[config.mk]
export PLATFORM = ihp-sg13g2
export DESIGN_NAME = icache_fill_ctrl
export DESIGN_NICKNAME = d
export VERILOG_FILES = /design/src/rtl/icache_fill_ctrl.sv
export SDC_FILE = /design/constraint.sdc
export NUM_CORES = 1
export LEC_CHECK = 0
export ABC_CLOCK_PERIOD_IN_PS = 1290
export BUFFER_PORTS_ARGS = -buffer_cell sg13g2_buf_2
export CAP_MARGIN = 20
export CORE_MARGIN = 20
export CORE_UTILIZATION = 45
export DETAILED_ROUTE_END_ITERATION = 10
export PLACE_DENSITY_LB_ADDON = 0.12
export SYNTH_ARGS = -nofsm -noshare
export SYNTH_HDL_FRONTEND = slang
export SYNTH_SLANG_ARGS = --single-unit
[constraint.sdc]
create_clock -name clk -period 1.29 [get_ports clk]
set_clock_uncertainty 0.05 [all_clocks]
set_input_delay 0.0645 -clock clk [delete_from_list [all_inputs] [get_ports clk]]
set_output_delay 0.0645 -clock clk [all_outputs]
set_load 0.02 [all_outputs]
[src/rtl/icache_fill_ctrl.sv]
// Instruction-cache fill controller.
// On a stage-2 miss it picks a round-robin victim way, requests the aligned
// line from memory, streams the returned beats into the victim data bank,
// forwards the critical (missed) word to fetch and writes the tag bank on the
// final beat.
module icache_fill_ctrl #(
  parameter int WAYS        = 2,
  parameter int LINE_ADDR_W = 6,
  parameter int SUB_LINE_W  = 2
) (
  input  logic                              clk,
  input  logic                              rst,
  input  logic                              miss_req,
  input  logic [31:0]                       miss_addr,
  output logic                              fill_busy,
  output logic                              mem_req,
  output logic [31:0]                       mem_addr,
  input  logic                              mem_ack,
  input  logic                              mem_rvalid,
  input  logic [31:0]                       mem_rdata,
  output logic [WAYS-1:0]                   data_wen,
  output logic [LINE_ADDR_W+SUB_LINE_W-1:0] data_waddr,
  output logic [31:0]                       data_wdata,
  output logic                              tag_update,
  output logic [WAYS-1:0]                   tag_update_way,
  output logic                              fwd_valid,
  output logic [31:0]                       fwd_data,
  output logic                              fill_done
);

  localparam int PTR_W   = (WAYS > 1) ? $clog2(WAYS) : 1;
  localparam int LINE_LO = SUB_LINE_W + 2;
  localparam logic [SUB_LINE_W-1:0] LAST_CNT = {SUB_LINE_W{1'b1}};
  localparam logic [PTR_W-1:0]      LAST_PTR = PTR_W'(WAYS - 1);

  typedef enum logic [1:0] {
    ST_IDLE = 2'd0,
    ST_REQ  = 2'd1,
    ST_FILL = 2'd2,
    ST_DONE = 2'd3
  } state_t;

  state_t                  state_r;
  state_t                  state_s;
  logic [LINE_ADDR_W-1:0]  line_r;
  logic [SUB_LINE_W-1:0]   off_r;
  logic [SUB_LINE_W-1:0]   cnt_r;
  logic [WAYS-1:0]         victim_r;
  logic [PTR_W-1:0]        rr_ptr_r;
  logic                    mem_req_r;
  logic [31:0]             mem_addr_r;
  logic                    beat_s;

  // Byte-lane bits of the miss address never matter for a word-granular fill.
  logic unused_s;
  assign unused_s = ^miss_addr[1:0];

  // One-hot encode a way index.
  function automatic logic [WAYS-1:0] way_onehot(input logic [PTR_W-1:0] idx);
    logic [WAYS-1:0] oh;
    oh = {WAYS{1'b0}};
    for (int i = 0; i < WAYS; i++) begin
      if (idx == PTR_W'(i)) begin
        oh[i] = 1'b1;
      end else begin
        oh[i] = 1'b0;
      end
    end
    return oh;
  endfunction

  assign beat_s = (state_r == ST_FILL) && mem_rvalid;

  // State register.
  always_ff @(posedge clk or negedge rst) begin
    if (!rst) begin
      state_r <= ST_IDLE;
    end else begin
      state_r <= state_s;
    end
  end

  // Next-state decode.
  always_comb begin
    state_s = state_r;
    case (state_r)
      ST_IDLE: begin
        if (miss_req) begin
          state_s = ST_REQ;
        end else begin
          state_s = ST_IDLE;
        end
      end
      ST_REQ: begin
        if (mem_ack) begin
          state_s = ST_FILL;
        end else begin
          state_s = ST_REQ;
        end
      end
      ST_FILL: begin
        if (mem_rvalid && (cnt_r == LAST_CNT)) begin
          state_s = ST_DONE;
        end else begin
          state_s = ST_FILL;
        end
      end
      ST_DONE: state_s = ST_IDLE;
      default: state_s = ST_IDLE;
    endcase
  end

  // Latch the miss context, drive the memory request and track fill progress.
  always_ff @(posedge clk or negedge rst) begin
    if (!rst) begin
      line_r     <= {LINE_ADDR_W{1'b0}};
      off_r      <= {SUB_LINE_W{1'b0}};
      cnt_r      <= {SUB_LINE_W{1'b0}};
      victim_r   <= {WAYS{1'b0}};
      rr_ptr_r   <= {PTR_W{1'b0}};
      mem_req_r  <= 1'b0;
      mem_addr_r <= 32'h0000_0000;
    end else begin
      case (state_r)
        ST_IDLE: begin
          if (miss_req) begin
            line_r     <= miss_addr[LINE_LO +: LINE_ADDR_W];
            off_r      <= miss_addr[2 +: SUB_LINE_W];
            victim_r   <= way_onehot(rr_ptr_r);
            cnt_r      <= {SUB_LINE_W{1'b0}};
            mem_req_r  <= 1'b1;
            mem_addr_r <= {miss_addr[31:LINE_LO], {LINE_LO{1'b0}}};
          end
        end
        ST_REQ: begin
          if (mem_ack) begin
            mem_req_r <= 1'b0;
          end
        end
        ST_FILL: begin
          if (mem_rvalid) begin
            cnt_r <= cnt_r + {{(SUB_LINE_W-1){1'b0}}, 1'b1};
          end
        end
        ST_DONE: begin
          if (rr_ptr_r == LAST_PTR) begin
            rr_ptr_r <= {PTR_W{1'b0}};
          end else begin
            rr_ptr_r <= rr_ptr_r + {{(PTR_W-1){1'b0}}, 1'b1};
          end
        end
        default: begin
          mem_req_r <= 1'b0;
        end
      endcase
    end
  end

  // Per-beat bank writes, critical-word forward and final tag write.
  always_comb begin
    data_wen       = {WAYS{1'b0}};
    tag_update     = 1'b0;
    tag_update_way = {WAYS{1'b0}};
    fwd_valid      = 1'b0;
    fwd_data       = 32'h0000_0000;
    if (beat_s) begin
      data_wen = victim_r;
      if (cnt_r == off_r) begin
        fwd_valid = 1'b1;
        fwd_data  = mem_rdata;
      end else begin
        fwd_valid = 1'b0;
        fwd_data  = 32'h0000_0000;
      end
      if (cnt_r == LAST_CNT) begin
        tag_update     = 1'b1;
        tag_update_way = victim_r;
      end else begin
        tag_update     = 1'b0;
        tag_update_way = {WAYS{1'b0}};
      end
    end else begin
      data_wen = {WAYS{1'b0}};
    end
  end

  assign data_waddr = {line_r, cnt_r};
  assign data_wdata = mem_rdata;
  assign mem_req    = mem_req_r;
  assign mem_addr   = mem_addr_r;
  assign fill_busy  = (state_r != ST_IDLE);
  assign fill_done  = (state_r == ST_DONE);

endmodule

==> results of run 1 <==
## cells by family (layout without fill, tap and decap cells)
kind of cell | count (synthesis) | after routing | synth area share (%)
AO/OA/AOI/OAI | 8 | 8 | 2.066
XOR/XNOR | 3 | 3 | 1.181
buffers and inverters | 56 | 250 | 16.63
flip-flops | 38 | 38 | 50.47
multiplexers | 33 | 33 | 16.23
other | 1 | 4 | 0.1968
AND/OR/NAND/NOR | 52 | 52 | 13.23
## cell type report
cell class / count / area [um2]
tie cells: 4 / 29.03
multi-input cells: 96 / 1208
repair buffers: 233 / 2362
inverters: 6 / 32.66
fillers: 354 / 2208
flip-flops and latches: 38 / 1863
clock buffers: 9 / 130.6
clock inverters: 2 / 10.89
## state kept, by name, indices dropped and copies added (netlist names)
register	cells
cnt_r	2
line_r	5
mem_addr	23
mem_req	1
off_r	2
rr_ptr_r	1
state_r	2
victim_r	2
## critical path, cell delays in order (launching register included)
cell      delay (ns)
dfrbpq_2        0.21
xnor2_1         0.10
and4_2          0.20
buf_2           0.11
buf_8           0.09
and2_1          0.10
buf_2           0.10
## power by group
group,internal [uW],switching [uW]
Sequential,2390,213
Clock,260,250
Combinational,1040,1020
Total,3690,1490
## routing by layer
layer,global-route usage (%),vias up
Metal5,0,-
Metal4,0,0
Metal3,13.21,13
Metal2,22.21,832
Metal1,-,994
## what timing repair did
| action | 4_1_cts | 5_1_grt |
|---|---|---|
| hold buffers | 32 | 0 |
| resized for setup | 6 | 0 |
| endpoints found under the hold margin | 33 | 0 |
| setup buffers | 1 | 5 |
| setup endpoints to repair | 26 | 20 |
| gates cloned | 0 | 0 |
| pin swaps | 1 | 1 |
## metrics by stage
step | util, % | cells | TNS [ns]
global placement | 62.40 | 338 | 0
floorplan | - | 194 | 0
CTS | 71.39 | 383 | 0
global route | 71.85 | 388 | -0.1937
finish | 71.85 | 388 | 0
detailed placement | 62.49 | 339 | 0
## worst min path at each step
| stage | startpoint | end | slack, ns | depth (start not counted) |
|---|---|---|---|---|
| 2_1_floorplan | rst | cnt_r[0]$_DFFE_PN0P_ | 0.11 | 0 |
| 3_3_place_gp | rst | mem_addr[26]$_DFFE_PN0P_ | 0.21 | 1 |
| 3_5_place_dp | rst | mem_addr[26]$_DFFE_PN0P_ | 0.21 | 1 |
| 4_1_cts | mem_rvalid | cnt_r[0]$_DFFE_PN0P_ | 0.03 | 3 |
| 5_1_grt | mem_ack | state_r[0]$_DFF_PN0_ | 0.05 | 4 |
| 6_report | mem_ack | state_r[0]$_DFF_PN0_ | 0.05 | 4 |
## placed cells by master, fill, tap and decap left out
cell type      Yosys  final
buf_2              0    176
and2_1            38     38
dfrbpq_1          38     37
mux2_1            33     33
dlygate4sd3_1      0     32
buf_1             42     19
buf_4              0     13
inv_1              6      8
o21ai_1            5      5
tielo              1      4
xnor2_1            3      3
nor2b_1            3      3
a21oi_1            2      2
nor2_1             2      2
buf_8              4      2
nor2b_2            1      1
and4_2             0      1
and4_1             2      1
nor2_2             1      1
nand2_2            1      1
nand3_1            1      1
nand3b_1           1      1
a21o_1             1      1
or2_1              1      1
nand2_1            1      1
dfrbpq_2           0      1
==> flow_summary.json, run 1 <==
{
  "r2r_setup_slack_ns": 0.23,
  "tapCellCount": 0,
  "p_leak_uw": 0.1919,
  "synth_ff_type": "dfrbpq_1",
  "cts_tree": "done",
  "final_cell_area_mm2": 0.005637,
  "critical_path_class": "reg -> out",
  "drt-metal2-wl_um": 6146,
  "synth_common_cells": "42 x buf_1, 38 x and2_1, 38 x dfrbpq_1, 33 x mux2_1, 6 x inv_1",
  "cap_viol_max_count": 0,
  "synthTopCellsByArea": "dfrbpq_1 50%, mux2_1 16%, and2_1 9.3%, buf_1 8.3%, buf_16 4.9%",
  "clk_latency_ns": 0.21,
  "fp.dieW_um": 130.5,
  "cp-endpoint": "fwd_data[11]",
  "total_power_uw": 5176,
  "track_usage_pct": 8.564,
  "powerDensity_mw_per_mm2": 918.1,
  "place.gp.congestion": 0.6670,
  "ios": 182,
  "grt_pass1_vias": 1954,
  "drv_slew": 0,
  "drc_errors": 0,
  "drt_wl_total_um": 10970,
  "core_region_area_mm2": 0.007845,
  "port_buffers": 175,
  "fp.dieH_um": 130.5,
  "status": "finished clean",
  "cts_buffers": 9,
  "dieArea_mm2": 0.01704,
  "path_max_fanout": 8,
  "nets": 457,
  "ys_ff_latch": 38,
  "grt_overflow_total": 0,
  "rows": 23,
  "yosysTopAreaCell": "dfrbpq_1",
  "via_per_inst": 4.740,
  "firstDrtPassIters": 4,
  "initial_utilization_pct": 47.02,
  "crit_start": "cnt_r[1]$_DFFE_PN0P_",
  "synth_most_common_cell": "buf_1",
  "ant_nets": 0,
  "dp_slack_ns": 0.05987,
  "synthToLayoutAreaGrowth_pct": 52.83,
  "drt-wirelength-per-cell_um": 28.27,
  "routed.top_layer": "Metal4",
  "cp-end-kind": "primary output",
  "cts_max_level": 3,
  "synth_top_area_share_pct": 50.47,
  "reg2reg_from": "state_r[1]$_DFF_PN0_",
  "wl_metal3_um": 4760,
  "cp.arrival_ns": 1.13,
  "timing.final.crit_share_pct": 96.32,
  "antenna_cells": 0,
  "grt_setup_unrepaired": "true",
  "clockBufferDepth": 2,
  "drtIter0Drc": 70,
  "netlist_instances": 191,
  "slew_headroom_pct": 90.82,
  "start_kind": "flip-flop",
  "place_area_mm2": 0.004903,
  "grt_max_degree": 9,
  "layout-drive-gt1-share_pct": 50.52,
  "hold_slack_ns": 0.05375,
  "fmax_ghz": 0.8048,
  "setup_slack_ns": 0.04747,
  "cts.sinks": 38,
  "antenna_found_initial": 0,
  "fin_crit_ns": 1.243,
  "required_ns": 1.18,
  "synth.distinct_cells": 22,
  "grt_pass1_wl_um": 15490,
  "metal4_length_um": 63,
  "hp-class": "in -> reg",
  "drv_fanout": 0,
  "reg2reg_depth": 5,
  "ys_seq_area_share_pct": 50.47,
  "hold_violations": 0,
  "avgSynthCellArea_um2": 19.31,
  "dp_hpwl_um": 8887,
  "setup_viol": 0,
  "vias": 1839,
  "worst_pin_slew_ns": 0.2303,
  "yosys_warnings": 1,
  "cts_root_buffer": "buf_4",
  "syn_area_mm2": 0.003689,
  "vdd_drop_max_mv": 9.362,
  "clk_pin_slew_ns": 0.04,
  "r2r_end": "mem_addr[12]$_DFFE_PN0P_"
}
Note: power is estimated with default switching activity, not from simulation.
==> inputs of run 2 (changes only) <==
- CORE_MARGIN: 20 -> 22
==> flow_summary.json, run 2 (synthesized netlist as in run 1, its figures left out) <==
{
  "status": "finished clean",
  "start_kind": "flip-flop",
  "hp-class": "in -> async",
  "vdd_drop_max_mv": 8.354,
  "drv_slew": 0,
  "antenna_found_initial": 0,
  "crit_chain": "nor2b_2 > and4_2 > buf_8 > and2_1 > buf_8",
  "mostFrequentLayoutCell": "buf_2",
  "layout-drive-gt1-share_pct": 51.42,
  "placed_cells": 336,
  "powerDensity_mw_per_mm2": 885.4,
  "r2r_setup_slack_ns": 0.16,
  "fp.dieW_um": 134.5,
  "final_util_pct": 76.25,
  "firstDrtPassIters": 4,
  "antenna_cells": 0,
  "slew_headroom_pct": 91.06,
  "core_region_area_mm2": 0.007845,
  "dp_slack_ns": 0.1234,
  "clk_latency_ns": 0.22,
  "cts.sinks": 38,
  "most-common-layout-cells": "153 x buf_2, 36 x and2_1, 35 x dfrbpq_1",
  "tapCellCount": 0,
  "slowest_stage": "and4_2",
  "seq_area_mm2": 0.001867,
  "nets": 456,
  "drt-wirelength-per-cell_um": 31.21,
  "timing.final.crit_share_pct": 97.95,
  "grt_setup_unrepaired": "true",
  "via_per_inst": 4.917,
  "synthToLayoutAreaGrowth_pct": 62.17,
  "fmax_ghz": 0.7914,
  "cp_top_family": "simple AND/OR/NAND/NOR gates",
  "grt_overflow_total": 0,
  "drt_wl_total_um": 12080,
  "cts_tree": "done",
  "critical_path_class": "reg -> out",
  "r2r_end": "mem_addr[31]$_DFFE_PN0P_",
  "fin_cells": 387,
  "reg2reg_depth": 6,
  "clockBufferDepth": 2,
  "setup_slack_ns": 0.02648,
  "crit_buf_inv": 2,
  "track_usage_pct": 8.537,
  "max_stage_delay_ns": 0.30,
  "multi_input_area_mm2": 0.001212,
  "largest_register_ffs": 23,
  "fin_crit_ns": 1.264,
  "rows": 23,
  "drv_fanout": 0,
  "drc_errors": 0,
  "dieArea_mm2": 0.01810,
  "vias": 1903,
  "fp.dieH_um": 134.5,
  "cap_viol_max_count": 0,
  "finalSetupTns_ns": 0,
  "cp.arrival_ns": 1.15,
  "grt_pass1_vias": 1984,
  "ant_nets": 0,
  "hold_violations": 0,
  "reg2reg_from": "state_r[1]$_DFF_PN0_",
  "required_ns": 1.18,
  "cts_max_level": 3,
  "total_power_uw": 5297,
  "cts_root_buffer": "buf_4",
  "worst_pin_slew_ns": 0.2242,
  "cp-end-kind": "primary output",
  "p_leak_uw": 0.1848,
  "cts_buffers": 9,
  "grt_pass1_wl_um": 16050,
  "clk_pin_slew_ns": 0.04,
  "port_buffers": 175,
  "path_max_fanout": 8,
  "cpMostUsedCell": "buf_8",
  "place.gp.congestion": 0.6610,
  "dp_hpwl_um": 9336,
  "drtIter0Drc": 100,
  "ios": 182,
  "fill_cells": 335,
  "setup_viol": 0,
  "grt_max_degree": 9,
  "initial_utilization_pct": 47.02
}
run 2: cell count changes in the layout (fill, tap and decap cells not counted):
| cell | before | now |
|---|---|---|
| buf_2 | 176 | 153 |
| dfrbpq_1 | 37 | 35 |
| and2_2 | 0 | 2 |
| dfrbpq_2 | 1 | 3 |
| buf_4 | 13 | 9 |
| buf_1 | 19 | 20 |
| and2_1 | 38 | 36 |
| dlygate4sd3_1 | 32 | 31 |
| buf_8 | 2 | 28 |
run 2: area by class of cell:
| class | count | share of cell area, % |
|---|---|---|
| Timing Repair Buffer | 232 | 45.13 |
| Clock buffer | 9 | 2.184 |
| Clock inverter | 2 | 0.1820 |
| Sequential cell | 38 | 31.21 |
| Multi-Input combinational cell | 96 | 20.26 |
| Tie cell | 4 | 0.4853 |
| Inverter | 6 | 0.5460 |
run 2: metal layers:
| metal | GRT usage [%] | wire [um] |
|---|---|---|
| Metal5 | 0 | 0 |
| Metal4 | 0 | 154 |
| Metal3 | 13.40 | 5259 |
| Metal2 | 21.80 | 6666 |
run 2: stage by stage:
step	hold WS [ns]	cell area (um2)
final	0.01336	5982
after global routing	0.0006691	5982
after CTS	0.001993	5510
after detailed placement	0.2077	4841
after global placement	0.2060	4841
after floorplan	0.1115	3710
run 2: worst max path at each step:
stage,start,endpoint,slack [ns],depth (start not counted)
floorplan,cnt_r[0]$_DFFE_PN0P_,fwd_data[22],0.30,5
global placement,state_r[1]$_DFF_PN0_,fwd_data[29],0.15,5
detailed placement,state_r[1]$_DFF_PN0_,fwd_data[22],0.12,5
CTS,cnt_r[1]$_DFFE_PN0P_,fwd_data[22],0.01,5
global route,state_r[1]$_DFF_PN0_,fwd_data[27],-0.04,5
finish,state_r[1]$_DFF_PN0_,fwd_data[0],0.03,5
run 2: report_power, final:
group,switching [uW],internal [uW],total (uW)
combinational,1050,1110,2160
clock,246,260,506
sequential,227,2400,2630
total,1530,3770,5300
run 2: what timing repair did:
action | in CTS | in global routing
hold endpoints to repair | 31 | 0
setup endpoints to repair | 30 | 31
pin swaps | 1 | 23
setup buffers | 1 | 8
gates resized for setup | 7 | 34
hold buffers | 31 | 0
==> inputs of run 3 (changes only) <==
- CORE_UTILIZATION: 45 -> 32
==> flow_summary.json, run 3 (synthesized netlist as in run 1, its figures left out) <==
{
  "fmax_ghz": 0.8291,
  "place_area_mm2": 0.004892,
  "vdd_drop_max_mv": 6.629,
  "worst_pin_slew_ns": 0.2242,
  "cp-end-kind": "primary output",
  "grt_max_degree": 9,
  "start_kind": "flip-flop",
  "drtIter0Drc": 30,
  "dp_hpwl_um": 9331,
  "antenna_cells": 0,
  "dieArea_mm2": 0.02291,
  "cts_root_buffer": "buf_4",
  "via_per_inst": 4.678,
  "hold_violations": 0,
  "drt-metal2-wl_um": 6036,
  "drt_wl_total_um": 11100,
  "grt_pass1_vias": 2006,
  "hp-class": "in -> async",
  "cts.sinks": 38,
  "rows": 28,
  "drv_fanout": 0,
  "grt_overflow_total": 0,
  "cts_tree": "done",
  "port_buffers": 175,
  "dp_slack_ns": 0.1315,
  "hold_slack_ns": 0.01318,
  "placed_cells": 336,
  "status": "finished clean",
  "wl_metal3_um": 5018,
  "initial_utilization_pct": 32.56,
  "firstDrtPassIters": 4,
  "cp.arrival_ns": 1.09,
  "clk_latency_ns": 0.21,
  "layout-drive-gt1-share_pct": 51.31,
  "fin_cells": 382,
  "tapCellCount": 0,
  "place.gp.congestion": 0.6250,
  "slew_headroom_pct": 91.06,
  "critical_path_class": "reg -> out",
  "metal4_length_um": 42,
  "timing.final.crit_share_pct": 93.50,
  "powerDensity_mw_per_mm2": 919.5,
  "p_leak_uw": 0.4026,
  "ant_nets": 0,
  "grt_pass1_wl_um": 15920,
  "required_ns": 1.18,
  "path_max_fanout": 8,
  "clk_pin_slew_ns": 0.04,
  "clockBufferDepth": 2,
  "fp.dieH_um": 151.4,
  "antenna_found_initial": 0,
  "setup_slack_ns": 0.08390,
  "drc_errors": 0,
  "nets": 451,
  "total_power_uw": 5128,
  "ios": 182,
  "cts_max_level": 3,
  "most-common-layout-cells": "177 x buf_2, 38 x and2_1, 35 x dfrbpq_1",
  "vias": 1787,
  "setup_viol": 0,
  "track_usage_pct": 6.505,
  "core_region_area_mm2": 0.01133,
  "cap_viol_max_count": 0,
  "synthToLayoutAreaGrowth_pct": 51.21,
  "drv_slew": 0,
  "fin_crit_ns": 1.206,
  "largest_register_ffs": 23,
  "mostFrequentLayoutCell": "buf_2",
  "final_cell_area_mm2": 0.005577,
  "cts_buffers": 9,
  "fp.dieW_um": 151.4,
  "drt-wirelength-per-cell_um": 29.05
}
-- run 3: critical path, cell delays in order, from the launching register on --
cell      delay, ns
dfrbpq_1       0.19
xnor2_1        0.09
and4_2         0.23
buf_8          0.10
buf_8          0.08
and2_1         0.09
buf_2          0.10
-- run 3: layout make-up --
class,instances,area (um2)
repair buffers,227,2299
clock buffers,9,130.6
flip-flops and latches,38,1867
inverters,6,32.66
clock inverters,2,10.89
fillers,676,5752
tie cells,4,29.03
multi-input cells,96,1208
-- run 3: what timing repair did --
action / CTS / global route
pin swaps: 1 / 1
setup buffers: 1 / 3
setup endpoints to repair: 28 / 24
gates resized for setup: 3 / 2
hold buffers: 31 / 0
endpoints found under the hold margin: 31 / 0
-- run 3: worst paths after layout --
| path | depth (start not counted) | start | slack [ns] | to |
|---|---|---|---|---|
| setup reg to reg | 5 | state_r[1]$_DFF_PN0_ | 0.20 | line_r[4]$_DFFE_PN0P_ |
| hold / removal | 1 | rst | 0.01 | state_r[0]$_DFF_PN0_ |
| min in group clk | 4 | mem_ack | 0.06 | state_r[0]$_DFF_PN0_ |
| setup / recovery | 6 | off_r[0]$_DFFE_PN0P_ | 0.08 | fwd_data[8] |
| hold reg to reg | 2 | mem_req$_DFFE_PN0P_ | 0.26 | mem_req$_DFFE_PN0P_ |
| max in group asynchronous | 2 | rst | 0.89 | line_r[4]$_DFFE_PN0P_ |
-- run 3: stage by stage --
stage	util (%)	setup TNS, ns
after floorplan	-	0
after global placement	43.18	0
after detailed placement	43.18	0
after CTS	49.01	0
after global routing	49.23	-0.009274
final	49.23	0
-- run 3: per-layer routing --
layer / global-route usage [%] / part of all wire, %
Metal4: 0 / 0.38
Metal2: 16.08 / 54
Metal5: 0 / 0
Metal3: 10.59 / 45
-- run 3: where the power goes --
group          switching [uW]  internal, uW
Sequential                208          2400
Clock                     238           260
Combinational            1010          1010
